<file path="src/rtl/pipe_stage_reg.sv">
// pipe_stage_reg: parametrised pipeline stage register with a valid/ready
// handshake, honouring the pipeline control word (Default/Bubble/Stalled).
// It also counts the cycles spent in Stalled and in Bubble.
//
// Optional feature: define PIPE_STAGE_SKID_EN to add a second (skid) entry.
// in_ready_o then depends only on registered state. Without it the stage
// holds one entry, and in_ready_o depends combinationally on out_ready_i.
//
// Ports:
//   clk, rst                      clock; asynchronous active-low reset
//   ctrl_signal_i                 stage control word
//   in_valid_i/in_ready_o/in_data_i     upstream handshake and payload
//   out_valid_o/out_ready_i/out_data_o  downstream handshake and payload
//   occ_o                         entries held (0..2)
//   stall_cnt_o, bubble_cnt_o     saturating activity counters

`ifndef CTRL_Wire_Bus
`define CTRL_Wire_Bus [1:0]
`endif
`ifndef CTRL_STATE_Default
`define CTRL_STATE_Default 2'b00
`endif
`ifndef CTRL_STATE_Bubble
`define CTRL_STATE_Bubble 2'b01
`endif
`ifndef CTRL_STATE_Stalled
`define CTRL_STATE_Stalled 2'b10
`endif

module pipe_stage_reg #(
   parameter int unsigned      WIDTH      = 64,
   parameter logic [WIDTH-1:0] BUBBLE_VAL = {WIDTH{1'b0}},
   parameter int unsigned      CNT_W      = 16
) (
   input  logic                clk,
   input  logic                rst,
   input  logic `CTRL_Wire_Bus ctrl_signal_i,
   input  logic                in_valid_i,
   output logic                in_ready_o,
   input  logic [WIDTH-1:0]    in_data_i,
   output logic                out_valid_o,
   input  logic                out_ready_i,
   output logic [WIDTH-1:0]    out_data_o,
   output logic [1:0]          occ_o,
   output logic [CNT_W-1:0]    stall_cnt_o,
   output logic [CNT_W-1:0]    bubble_cnt_o
);

   logic             is_default;
   logic             is_stall;
   logic             is_flush;
   logic             in_fire;
   logic             out_fire;

   logic             mv_q, mv_d;
   logic [WIDTH-1:0] md_q, md_d;
   logic [CNT_W-1:0] stall_cnt_q, stall_cnt_d;
   logic [CNT_W-1:0] bubble_cnt_q, bubble_cnt_d;

   // Control decode: anything that is neither Default nor Stalled flushes.
   assign is_default = (ctrl_signal_i == `CTRL_STATE_Default);
   assign is_stall   = (ctrl_signal_i == `CTRL_STATE_Stalled);
   assign is_flush   = ~is_default & ~is_stall;

   assign out_valid_o  = mv_q & is_default;
   assign out_data_o   = md_q;
   assign in_fire      = in_valid_i & in_ready_o;
   assign out_fire     = out_valid_o & out_ready_i;
   assign stall_cnt_o  = stall_cnt_q;
   assign bubble_cnt_o = bubble_cnt_q;

`ifdef PIPE_STAGE_SKID_EN
   logic             sv_q, sv_d;
   logic [WIDTH-1:0] sd_q, sd_d;

   // Ready depends only on the registered skid flag.
   assign in_ready_o = ~sv_q & is_default;
   assign occ_o      = {1'b0, mv_q} + {1'b0, sv_q};

   // Next state: M refills from S first, so order stays FIFO.
   always_comb begin
      mv_d = mv_q;
      md_d = md_q;
      sv_d = sv_q;
      sd_d = sd_q;
      if (is_flush) begin
         mv_d = 1'b0;
         md_d = BUBBLE_VAL;
         sv_d = 1'b0;
         sd_d = BUBBLE_VAL;
      end else if (is_default) begin
         if (~mv_q | out_fire) begin
            if (sv_q) begin
               mv_d = 1'b1;
               md_d = sd_q;
               sv_d = in_fire;
               if (in_fire) begin
                  sd_d = in_data_i;
               end
            end else if (in_fire) begin
               mv_d = 1'b1;
               md_d = in_data_i;
            end else begin
               mv_d = 1'b0;
            end
         end else if (in_fire) begin
            sv_d = 1'b1;
            sd_d = in_data_i;
         end
      end
   end

   always_ff @(posedge clk or negedge rst) begin
      if (!rst) begin
         sv_q <= 1'b0;
         sd_q <= BUBBLE_VAL;
      end else begin
         sv_q <= sv_d;
         sd_q <= sd_d;
      end
   end
`else
   // Single entry: accept whenever M is empty or being drained this cycle.
   assign in_ready_o = (~mv_q | out_ready_i) & is_default;
   assign occ_o      = {1'b0, mv_q};

   always_comb begin
      mv_d = mv_q;
      md_d = md_q;
      if (is_flush) begin
         mv_d = 1'b0;
         md_d = BUBBLE_VAL;
      end else if (in_fire) begin
         mv_d = 1'b1;
         md_d = in_data_i;
      end else if (out_fire) begin
         mv_d = 1'b0;
      end
   end
`endif

   // Saturating activity counters, cleared only by reset.
   always_comb begin
      stall_cnt_d  = stall_cnt_q;
      bubble_cnt_d = bubble_cnt_q;
      if (is_stall && (stall_cnt_q != {CNT_W{1'b1}})) begin
         stall_cnt_d = stall_cnt_q + CNT_W'(1);
      end
      if (is_flush && (bubble_cnt_q != {CNT_W{1'b1}})) begin
         bubble_cnt_d = bubble_cnt_q + CNT_W'(1);
      end
   end

   always_ff @(posedge clk or negedge rst) begin
      if (!rst) begin
         mv_q         <= 1'b0;
         md_q         <= BUBBLE_VAL;
         stall_cnt_q  <= '0;
         bubble_cnt_q <= '0;
      end else begin
         mv_q         <= mv_d;
         md_q         <= md_d;
         stall_cnt_q  <= stall_cnt_d;
         bubble_cnt_q <= bubble_cnt_d;
      end
   end

endmodule

</file>
<file path="config.mk">
export PLATFORM = asap7
export DESIGN_NAME = pipe_stage_reg
export DESIGN_NICKNAME = d
export VERILOG_FILES = /design/src/rtl/pipe_stage_reg.sv
export SDC_FILE = /design/constraint.sdc
export NUM_CORES = 1
export LEC_CHECK = 0
export BUFFER_PORTS_ARGS = -buffer_cell BUFx2_ASAP7_75t_R
export CAP_MARGIN = 30
export CORE_UTILIZATION = 57
export CORNER = WC
export CTS_CLUSTER_DIAMETER = 30
export DETAILED_ROUTE_END_ITERATION = 10
export GPL_TIMING_DRIVEN = 0
export PLACE_DENSITY = 0.95
export SLEW_MARGIN = 5
export SYNTH_ARGS = -nofsm -noshare
export SYNTH_HDL_FRONTEND = slang
export SYNTH_SLANG_ARGS = --single-unit
</file>
<file path="constraint.sdc">
# times in ps, capacitances in fF
create_clock -name clk -period 850 [get_ports clk]
set_input_delay 42.5 -clock clk [delete_from_list [all_inputs] [get_ports clk]]
set_output_delay 42.5 -clock clk [all_outputs]
set_load 5 [all_outputs]
</file>
==> impl_results.md, run 1 <==
* Fin crit period at 422 ps
* Peak VDD IR at 1.80 mV
* Final Wtd Congestion at 0.552
* Avg Cell Area, Syn at 0.155 um^2
* CTS H-Tree Depth at 3
* RSZ-0062 raised after global routing: false
* Yosys top cell by area: DFFASRHQNx1
* Final non-filler cell total at about 940
* Die footprint at about 170 um^2
* Max-cap violations at 0
* Wire per inst at 1.97 um
* Tot Pwr at 0.313 mW
* Skew final at 7.56 ps
* TritonCTS Sinks at 97
* Final core utilization at 0.842
* RR Startpoint: bubble_cnt_o[0]$_DFFE_PN0P_
* P&R area growth vs syn at 43.2%
* Slowest CP cell: DFFASRHQNx1
* Rel. slew slack at 0.480
* Syn. warnings at 1
* Cts repair resizes at 0
* Sw power at around 0.13 mW
* Setup WS post-layout at 428 ps
* Leak Pwr at 1110 nW
* Largest stage delay on the critical path at 128 ps
* Clock transition at path regs at 41 ps
* DIE WIDTH at 13.1 um
* Cell family contributing the most delay on the critical path: simple AND/OR/NAND/NOR gates
* Share of cells above drive strength 1 at 0.505
* ANT cells at 0
* Hold Path Depth at 3
* First-pass GRT wire length at between 2000 and 3000 um
* Min-delay worst type: in2reg
* Final ANT Viol Nets at 0
* Seq pwr share at 0.394
* Max clock buf depth at 2
* Slew @ Worst Pin at 166 ps
* Synth Register Bits at 97
* Setup bufs post-CTS at 0
* Inst Count DP at 795
* Total congestion overflow at 0
* Largest net degree at the start of global routing at 40
* Crit path kind: reg2reg
* Place WS at 434 ps
* Row count at 40
* Crit-path max FO at 6
* Req. time, crit path at roughly 920 ps
* Int Pwr at approximately 0.19 mW
* CP Launch Type: flip-flop
* CP Capture Type: flip-flop
* Pre-antenna DRT Iters at 4
* Worst r2r dst: bubble_cnt_o[11]$_DFFE_PN0P_
* CTS Root Buffer Type: BUFx4
* Most common cell after layout, fill and taps aside: BUFx2
* DR vias/cell at 6.36
* Cell count after synthesis at 450
* Final wirelength at 1840 um
* Post-synthesis cell area at 70.0 um^2
* CORE AREA at about 120 um^2
* Initial Util at 0.588
* Hold worst-path end: out_data_o[58]$_DFFE_PN0P_
* Pins Over Slew Limit at 0
* Unique masters post-synth at 29
* Status: complete, no violations
* Hold Crit Start: in_data_i[58]
* Total GRT Usage at 0.119
* Num CTS Buffers at 9
* Final #Nets at 920
* R2R depth at 5
* Worst Path Arrival at 490 ps
* Final setup viols at 0
* Clk pwr share at 0.202
* Cell repeated most along the worst path: OR4x1
* Pwr Density at approximately 3100 mW/mm^2
* Via Count at 5947
* IO Port Bufs at 167
* CTS tree: built
* Final worst-path cycle share at 0.497
* HPWL after DPL at 1160 um
* Area share of the largest cell type after synthesis at 0.526
* Critical-path cell list: OR4x1 -> OR3x1 -> OR4x1 -> NOR2x1 -> XNOR2x2
* Top cells by area, synth: DFFASRHQNx1 (53%), OAI21x1 (11%), OA21x2 (9.8%)
* Register-to-register setup slack at 428 ps
* Hold_buf cts at 83
* Worst path bufs/invs at 0
* Worst skew pair latency at 97 ps
* Vias in the first global route at 5374
* Setup TNS at 0 ps
* 1st-iter DRT viols at 152
* Die Span Y at 13.1 um
* Switching share of power at 0.401
* Fin. Hold Viols at 0
* Combinational fraction of design power at 0.404
* Post-synthesis sequential area ratio at 0.526
* DRC at 0
* Max Clock Freq at about 2400 MHz
* Most frequent cells in the layout: BUFx2 (298), INVx1 (100), DFFASRHQNx1 (97), TIEHIx1 (97), OA21x2 (67)
* IO Count at between 150 and 200
-- synthesized netlist by cell type --
cell           n
OA21x2        67
XNOR2x1        2
TIELOx1        1
NAND2x1        6
BUFx3          2
NOR3x1         2
INVx1        100
BUFx6f         5
AOI21x1        8
OA211x2        1
TIEHIx1        1
AND3x1         5
BUFx2          7
XNOR2x2       19
NAND2x2        2
NOR2x1         8
INVx3          1
OR3x1         11
OR5x1          2
DFFASRHQNx1   97
OR2x2          4
BUFx4f         4
OR4x1         16
AO21x1         2
AND2x2         3
INVx2          1
AND5x1         1
BUFx12f        7
OAI21x1       65
-- worst reg2reg max path: stages, from the launching register on --
cell         delay (ps)
DFFASRHQNx1         128
OR4x1                76
OR3x1                60
OR4x1                73
NOR2x1               23
XNOR2x2              36
-- logic make-up (layout without fill, tap and decap cells) --
family,count (synthesis),in the layout,synth area share
other,2,98,0.00125
buffers and inverters,127,436,0.118
AND/OR/NAND/NOR,60,60,0.0834
XOR/XNOR,21,21,0.0486
AO/OA/AOI/OAI,143,143,0.224
flip-flops,97,97,0.526
-- layout make-up --
class / instances / area, um^2
tie: 98 / 4.29
clock buffer: 13 / 1.60
sequential: 97 / 36.8
tap: 80 / 2.33
clock inverter: 3 / 0.233
buffer: 25 / 3.72
timing repair buffer: 293 / 21.9
inverter: 102 / 4.51
fill: 418 / 18.8
multi-input combinational: 224 / 24.9
-- through the flow --
step                area, um^2  hold WS (ps)
global route               100         -1.35
CTS                       97.2        0.0668
global placement          88.7          82.8
finish                     100          2.97
detailed placement        89.3          68.8
floorplan                 74.2          14.3
-- power groups by stage --
stage	combinational [mW]	sequential (mW)	clock, mW
final	0.127	0.124	0.0632
after detailed placement	0.117	0.126	0
after floorplan	0.0856	0.123	0
after global placement	0.115	0.125	0
after CTS	0.123	0.123	0.0629
after global routing	0.131	0.125	0.0665
-- worst max path at each step --
stage,from,end,cells after the start
2_1_floorplan,bubble_cnt_o[0]$_DFFE_PN0P_,bubble_cnt_o[11]$_DFFE_PN0P_,5
3_3_place_gp,bubble_cnt_o[0]$_DFFE_PN0P_,bubble_cnt_o[11]$_DFFE_PN0P_,5
3_5_place_dp,bubble_cnt_o[0]$_DFFE_PN0P_,bubble_cnt_o[11]$_DFFE_PN0P_,5
4_1_cts,bubble_cnt_o[0]$_DFFE_PN0P_,bubble_cnt_o[11]$_DFFE_PN0P_,5
5_1_grt,bubble_cnt_o[0]$_DFFE_PN0P_,bubble_cnt_o[11]$_DFFE_PN0P_,5
6_report,bubble_cnt_o[0]$_DFFE_PN0P_,bubble_cnt_o[11]$_DFFE_PN0P_,5
-- flip-flops by register name, indices dropped and copies added, names as in the netlist --
register,flops
bubble_cnt_o,16
stall_cnt_o,16
out_data_o,64
mv_q,1
-- routing by layer --
layer	global-route usage	wire length, um	part of all wire
M2	0.251	532	0.29
M3	0.249	941	0.51
M4	0.0443	283	0.15
M5	0.0396	86	0.047
M6	0	0	0
M7	0	0	0
No activity file was read; power rests on OpenSTA's default activity.
==> run 2: changes to the inputs <==
--- a/config.mk
+++ b/config.mk
@@ -7,12 +7,12 @@
 export LEC_CHECK = 0
 export BUFFER_PORTS_ARGS = -buffer_cell BUFx2_ASAP7_75t_R
 export CAP_MARGIN = 30
-export CORE_UTILIZATION = 57
+export CORE_UTILIZATION = 48
 export CORNER = WC
 export CTS_CLUSTER_DIAMETER = 30
 export DETAILED_ROUTE_END_ITERATION = 10
 export GPL_TIMING_DRIVEN = 0
-export PLACE_DENSITY = 0.95
+export PLACE_DENSITY = 0.9
 export SLEW_MARGIN = 5
 export SYNTH_ARGS = -nofsm -noshare
 export SYNTH_HDL_FRONTEND = slang
==> constraint.sdc (replaced) <==
# times in ps, capacitances in fF
create_clock -name clk -period 378 [get_ports clk]
set_input_delay 18.9 -clock clk [delete_from_list [all_inputs] [get_ports clk]]
set_output_delay 18.9 -clock clk [all_outputs]
set_load 5 [all_outputs]
==> impl_results.md, run 2 (same netlist as run 1, synthesis figures left out) <==
* Largest register FFs at 64 (unchanged)
* Die footprint at 198 um^2 (was 171 um^2)
* Worst Path Arrival at 472 ps (was 490 ps)
* RR Startpoint: stall_cnt_o[2]$_DFFE_PN0P_ (was bubble_cnt_o[0]$_DFFE_PN0P_)
* R2R depth at 5 (unchanged)
* Total congestion overflow at 0 (unchanged)
* CP Launch Type: flip-flop (unchanged)
* Worst hold slack at 4.63 ps (was 2.97 ps)
* CTS Root Buffer Type: BUFx4 (unchanged)
* Initial Util at 0.489 (was 0.588)
* Clock transition at path regs at 40 ps (was 41 ps)
* Max clock buf depth at 2 (unchanged)
* Die Span Y at 14.1 um (was 13.1 um)
* Fin crit period at 405 ps (was 422 ps)
* Worst skew pair latency at 94 ps (was 97 ps)
* Pins Over Slew Limit at 0 (unchanged)
* TritonCTS Sinks at 97 (unchanged)
* Hold worst-path end: out_data_o[47]$_DFFE_PN0P_ (was out_data_o[58]$_DFFE_PN0P_)
* Skew final at 5.97 ps (was 7.56 ps)
* Most frequent cells in the layout: BUFx2 (370), INVx1 (100), DFFASRHQNx1 (97), TIEHIx1 (97), OA21x2 (67) (was BUFx2 (298), INVx1 (100), DFFASRHQNx1 (97), TIEHIx1 (97), OA21x2 (67))
* Final setup viols at 18 (was 0)
* Pwr Density at 7000 mW/mm^2 (was 3130 mW/mm^2)
* Most common cell after layout, fill and taps aside: BUFx2 (unchanged)
* Min-delay worst type: in2reg (unchanged)
* Peak VDD IR at 2.96 mV (was 1.80 mV)
* IO Count at 170 (unchanged)
* Final wirelength at 1880 um (was 1840 um)
* Max-cap violations at 0 (unchanged)
* Setup TNS at -233 ps (was 0 ps)
* Leak Pwr at 1210 nW (was 1110 nW)
* CTS H-Tree Depth at 3 (unchanged)
* Via Count at 6222 (was 5947)
* Fill cells at 586 (was 418)
* DIE WIDTH at 14.1 um (was 13.1 um)
* Place WS at -36.9 ps (was 434 ps)
* Crit path kind: reg2reg (unchanged)
* Total GRT Usage at 0.113 (was 0.119)
* HPWL after DPL at 1210 um (was 1160 um)
* DR vias/cell at 6.09 (was 6.36)
* Tot Pwr at 0.746 mW (was 0.313 mW)
* Share of cells above drive strength 1 at 0.549 (was 0.505)
* CTS tree: built (unchanged)
* First-pass GRT wire length at 2870 um (was 2580 um)
* Final Wtd Congestion at 0.557 (was 0.552)
* Req. time, crit path at 445 ps (was 918 ps)
* Fin. Hold Viols at 0 (unchanged)
* Num CTS Buffers at 9 (unchanged)
* Worst r2r dst: stall_cnt_o[9]$_DFFE_PN0P_ (was bubble_cnt_o[11]$_DFFE_PN0P_)
* DRT M2 WL at 561 um (was 532 um)
* Row count at 44 (was 40)
* CP Capture Type: flip-flop (unchanged)
* Register-to-register setup slack at -27 ps (was 428 ps)
* Slowest CP cell: DFFASRHQNx1 (unchanged)
* DRC at 0 (unchanged)
* Setup WS post-layout at -26.8 ps (was 428 ps)
* Wire per inst at 1.84 um (was 1.97 um)
* Critical-path cell list: OR5x1 -> OR3x1 -> NAND2x2 -> OR2x2 -> XNOR2x2 (was OR4x1 -> OR3x1 -> OR4x1 -> NOR2x1 -> XNOR2x2)
* RSZ-0062 raised after global routing: true (was false)
* Max Clock Freq at 2470 MHz (was 2370 MHz)
* Final worst-path cycle share at 1.07 (was 0.497)
* P&R area growth vs syn at 52.4% (was 43.2%)
* Seq. cell area at 36.8 um^2 (unchanged)
* Final #Nets at 999 (was 920)
* Hold Path Depth at 4 (was 3)
* IO Port Bufs at 167 (unchanged)
* Slew @ Worst Pin at 158 ps (was 166 ps)
* Status: complete, but fails checks (was complete, no violations)
* Area of placed instances at 89.6 um^2 (was 89.3 um^2)
* Pre-antenna DRT Iters at 4 (unchanged)
* 1st-iter DRT viols at 134 (was 152)
* Hold Crit Start: in_data_i[47] (was in_data_i[58])
* Rel. slew slack at 0.505 (was 0.480)
* Final ANT Viol Nets at 0 (unchanged)
* Area of the multi-input gates at 25.0 um^2 (was 24.9 um^2)
* Failing checks: negative setup slack
* Largest net degree at the start of global routing at 39 (was 40)
* Crit-path max FO at 8 (was 6)
* Largest stage delay on the critical path at 120 ps (was 128 ps)
* CORE AREA at 143 um^2 (was 119 um^2)
* Vias in the first global route at 6108 (was 5374)
* Post-route cell area at 107 um^2 (was 100 um^2)
* M3 routed WL at 1000 um (was 941 um)
* M4 Wirelength at 226 um (was 283 um)
* ANT cells at 0 (unchanged)
## run 2: final cells by class
class / instances / area share
flip-flops and latches: 97 / 0.345
repair buffers: 373 / 0.263
multi-input cells: 224 / 0.235
inverters: 102 / 0.0423
tie cells: 98 / 0.0402
plain buffers: 24 / 0.0338
well taps: 88 / 0.0241
clock buffers: 15 / 0.0168
clock inverters: 1 / 0.000684
## run 2: timing repair
item                       CTS  global route
hold buffers               139            18
setup endpoints to repair   24            86
gates resized for setup      2            11
setup buffers               30            15
hold endpoints to repair   112            18
pin swaps                   19            12
gates cloned                 0             2
## run 2: worst max-delay path by stage
stage	start	endpoint	depth (start not counted)
after floorplan	bubble_cnt_o[0]$_DFFE_PN0P_	bubble_cnt_o[11]$_DFFE_PN0P_	5
after detailed placement	bubble_cnt_o[0]$_DFFE_PN0P_	bubble_cnt_o[11]$_DFFE_PN0P_	5
after global routing	stall_cnt_o[2]$_DFFE_PN0P_	stall_cnt_o[9]$_DFFE_PN0P_	5
after CTS	stall_cnt_o[1]$_DFFE_PN0P_	stall_cnt_o[9]$_DFFE_PN0P_	5
final	stall_cnt_o[2]$_DFFE_PN0P_	stall_cnt_o[9]$_DFFE_PN0P_	5
after global placement	bubble_cnt_o[0]$_DFFE_PN0P_	bubble_cnt_o[11]$_DFFE_PN0P_	5
## run 2: metrics by stage
stage	cells	utilization
floorplan	546	-
global placement	801	0.621
detailed placement	803	0.626
CTS	988	0.726
global route	1022	0.745
finish	1022	0.745
## run 2: power breakdown
part | leakage, nW | internal [mW] | switching [mW]
registers | 215 | 0.234 | 0.0304
clock network | 31.9 | 0.0679 | 0.0732
logic | 966 | 0.152 | 0.187
total | 1210 | 0.454 | 0.291
## run 2: worst max-delay path, delay by kind of cell (launching register included)
family                    cells  cell delay (ps)
xor gates and xnor gates      1               33
DFF                           1              120
and+or+nand+nor               4              223
## run 2: per-layer routing
| layer | share of wire | track usage |
|---|---|---|
| M2 | 0.30 | 0.221 |
| M3 | 0.53 | 0.253 |
| M4 | 0.12 | 0.0366 |
| M5 | 0.047 | 0.0410 |
| M6 | 0 | 0 |
| M7 | 0 | 0 |
==> run 3: changes to the inputs <==
--- a/config.mk
+++ b/config.mk
@@ -12,8 +12,9 @@
 export CTS_CLUSTER_DIAMETER = 30
 export DETAILED_ROUTE_END_ITERATION = 10
 export GPL_TIMING_DRIVEN = 0
-export PLACE_DENSITY = 0.9
+export PLACE_DENSITY = 0.83
 export SLEW_MARGIN = 5
 export SYNTH_ARGS = -nofsm -noshare
 export SYNTH_HDL_FRONTEND = slang
 export SYNTH_SLANG_ARGS = --single-unit
+export TNS_END_PERCENT = 30
==> impl_results.md, run 3 (same netlist as run 1, synthesis figures left out) <==
* Req. time, crit path at 447 ps (was 445 ps)
* 1st-iter DRT viols at 148 (was 134)
* CORE AREA at 143 um^2 (unchanged)
* Total congestion overflow at 0 (unchanged)
* Slew @ Worst Pin at 220 ps (was 158 ps)
* CTS tree: built (unchanged)
* Share of cells above drive strength 1 at 0.551 (was 0.549)
* Most frequent cells in the layout: BUFx2 (374), INVx1 (100), DFFASRHQNx1 (97), TIEHIx1 (97), OA21x2 (67) (was BUFx2 (370), INVx1 (100), DFFASRHQNx1 (97), TIEHIx1 (97), OA21x2 (67))
* Row count at 44 (unchanged)
* Skew final at 6.68 ps (was 5.97 ps)
* CP Launch Point: stall_cnt_o[2]$_DFFE_PN0P_ (unchanged)
* Vias in the first global route at 5909 (was 6108)
* CP Capture Type: flip-flop (unchanged)
* Largest net degree at the start of global routing at 39 (unchanged)
* Largest register FFs at 64 (unchanged)
* P&R area growth vs syn at 52.7% (was 52.4%)
* TritonCTS Sinks at 97 (unchanged)
* Place WS at -32.1 ps (was -36.9 ps)
* Num CTS Buffers at 9 (unchanged)
* Slowest CP cell: DFFASRHQNx1 (unchanged)
* CTS Root Buffer Type: BUFx4 (unchanged)
* M3 routed WL at 994 um (was 1000 um)
* Hold Path Depth at 4 (unchanged)
* M4 Wirelength at 241 um (was 226 um)
* Setup TNS at -343 ps (was -233 ps)
* Wire per inst at 1.84 um (about the same)
* Pwr Density at 6830 mW/mm^2 (was 7000 mW/mm^2)
* Pre-antenna DRT Iters at 4 (unchanged)
* Tot Pwr at 0.729 mW (was 0.746 mW)
* Rel. slew slack at 0.313 (was 0.505)
* Final setup viols at 35 (was 18)
* Worst r2r dst: stall_cnt_o[9]$_DFFE_PN0P_ (unchanged)
* First-pass GRT wire length at 2770 um (was 2870 um)
* Worst path bufs/invs at 0 (unchanged)
* Total GRT Usage at 0.109 (was 0.113)
* Fill cells at 584 (was 586)
* CTS H-Tree Depth at 3 (unchanged)
* RSZ-0062 raised after global routing: true (unchanged)
* Leak Pwr at 1210 nW (about the same)
* Crit-path max FO at 7 (was 8)
* Worst hold slack at 4.18 ps (was 4.63 ps)
* Clock transition at path regs at 42 ps (was 40 ps)
* DR vias/cell at 6.12 (was 6.09)
* DRC at 0 (unchanged)
* Final wirelength at 1890 um (was 1880 um)
* Worst Path Arrival at 473 ps (was 472 ps)
* Max Clock Freq at 2480 MHz (was 2470 MHz)
* Register-to-register setup slack at -26 ps (was -27 ps)
* Failing checks: negative setup slack (unchanged)
* Post-route cell area at 107 um^2 (about the same)
* Critical-path cell list: OR5x1 -> OR3x1 -> NAND2x2 -> OR2x2 -> XNOR2x2 (unchanged)
* Min-delay worst type: in2reg (unchanged)
* Final core utilization at 0.747 (was 0.745)
* Final worst-path cycle share at 1.07 (about the same)
* Worst skew pair latency at 96 ps (was 94 ps)
* R2R depth at 5 (unchanged)
* Fin. Hold Viols at 0 (unchanged)
* ANT cells at 0 (unchanged)
* DIE WIDTH at 14.1 um (unchanged)
* Final non-filler cell total at 1027 (was 1022)
* IO Count at 170 (unchanged)
* Via Count at 6288 (was 6222)
* Hold Crit Start: ctrl_signal_i[1] (was in_data_i[47])
* Crit path kind: reg2reg (unchanged)
* Pins Over Slew Limit at 0 (unchanged)
* Die Span Y at 14.1 um (unchanged)
* Peak VDD IR at 2.56 mV (was 2.96 mV)
* Most common cell after layout, fill and taps aside: BUFx2 (unchanged)
* Area of placed instances at 89.6 um^2 (unchanged)
* Final ANT Viol Nets at 0 (unchanged)
* Initial Util at 0.489 (unchanged)
* RR Startpoint: stall_cnt_o[2]$_DFFE_PN0P_ (unchanged)
* DRT M2 WL at 554 um (was 561 um)
* HPWL after DPL at 1170 um (was 1210 um)
* Largest stage delay on the critical path at 119 ps (was 120 ps)
* Final Wtd Congestion at 0.594 (was 0.557)
* Die footprint at 198 um^2 (unchanged)
* Number of cells on the critical path at 5 (unchanged)
* CP Launch Type: flip-flop (unchanged)
* Max clock buf depth at 2 (unchanged)
* Inst Count DP at 803 (unchanged)
* Fin crit period at 404 ps (was 405 ps)
* Cell family contributing the most delay on the critical path: simple AND/OR/NAND/NOR gates (unchanged)
* Setup WS post-layout at -25.9 ps (was -26.8 ps)
* IO Port Bufs at 167 (unchanged)
* Final #Nets at 1004 (was 999)
* Status: complete, but fails checks (unchanged)
* Max-cap violations at 0 (unchanged)
* Hold worst-path end: stall_cnt_o[2]$_DFFE_PN0P_ (was out_data_o[47]$_DFFE_PN0P_)
run 3: cell types whose count changed in the layout (fill, tap and decap cells not counted):
cell / previous run / this run
BUFx2: 370 / 374
BUFx6f: 8 / 5
BUFx4f: 3 / 5
BUFx8: 3 / 1
INVx3: 2 / 4
BUFx12f: 7 / 8
BUFx3: 8 / 7
BUFx4: 10 / 11
INVx4: 0 / 1
NOR2x1: 7 / 8
NOR2x2: 1 / 0
run 3: layout make-up:
| class | instances | area, um^2 | share of cell area |
|---|---|---|---|
| clock inverters | 4 | 0.306 | 0.00287 |
| well taps | 88 | 2.57 | 0.0240 |
| plain buffers | 25 | 3.83 | 0.0359 |
| inverters | 102 | 4.51 | 0.0422 |
| multi-input cells | 224 | 24.9 | 0.234 |
| tie cells | 98 | 4.29 | 0.0401 |
| flip-flops and latches | 97 | 36.8 | 0.344 |
| repair buffers | 377 | 28.2 | 0.264 |
| clock buffers | 12 | 1.37 | 0.0128 |
run 3: metal layers:
metal | part of all wire | GRT usage | vias to the layer above
M7 | 0 | 0 | -
M2 | 0.29 | 0.221 | 3338
M4 | 0.13 | 0.0346 | 120
M6 | 0 | 0 | 0
M1 | - | - | 2293
M3 | 0.52 | 0.232 | 537
M5 | 0.055 | 0.0422 | 0
run 3: report_power, final:
group	switching [mW]	leakage [nW]	internal, mW
clock	0.0781	27.9	0.0549
sequential	0.0318	215	0.234
combinational	0.182	965	0.147
total	0.292	1210	0.436
run 3: tightest hold or removal path, stage by stage:
cell and delay, ps:
BUFx2 30, INVx1 31, OR4x1 36, AOI21x1 13
run 3: worst max-delay path by stage:
stage | end | slack (ps)
finish | stall_cnt_o[9]$_DFFE_PN0P_ | -26
global route | stall_cnt_o[9]$_DFFE_PN0P_ | -33
CTS | stall_cnt_o[9]$_DFFE_PN0P_ | -23
detailed placement | bubble_cnt_o[11]$_DFFE_PN0P_ | -32
global placement | bubble_cnt_o[11]$_DFFE_PN0P_ | -30
floorplan | bubble_cnt_o[11]$_DFFE_PN0P_ | -17
run 3: what timing repair did:
| item | CTS | global route |
|---|---|---|
| setup buffers | 17 | 8 |
| cloned | 0 | 3 |
| hold endpoints to repair | 104 | 38 |
| pin swaps | 16 | 14 |
| resized for setup | 0 | 9 |
| setup endpoints to repair | 25 | 82 |
| hold buffers | 142 | 38 |
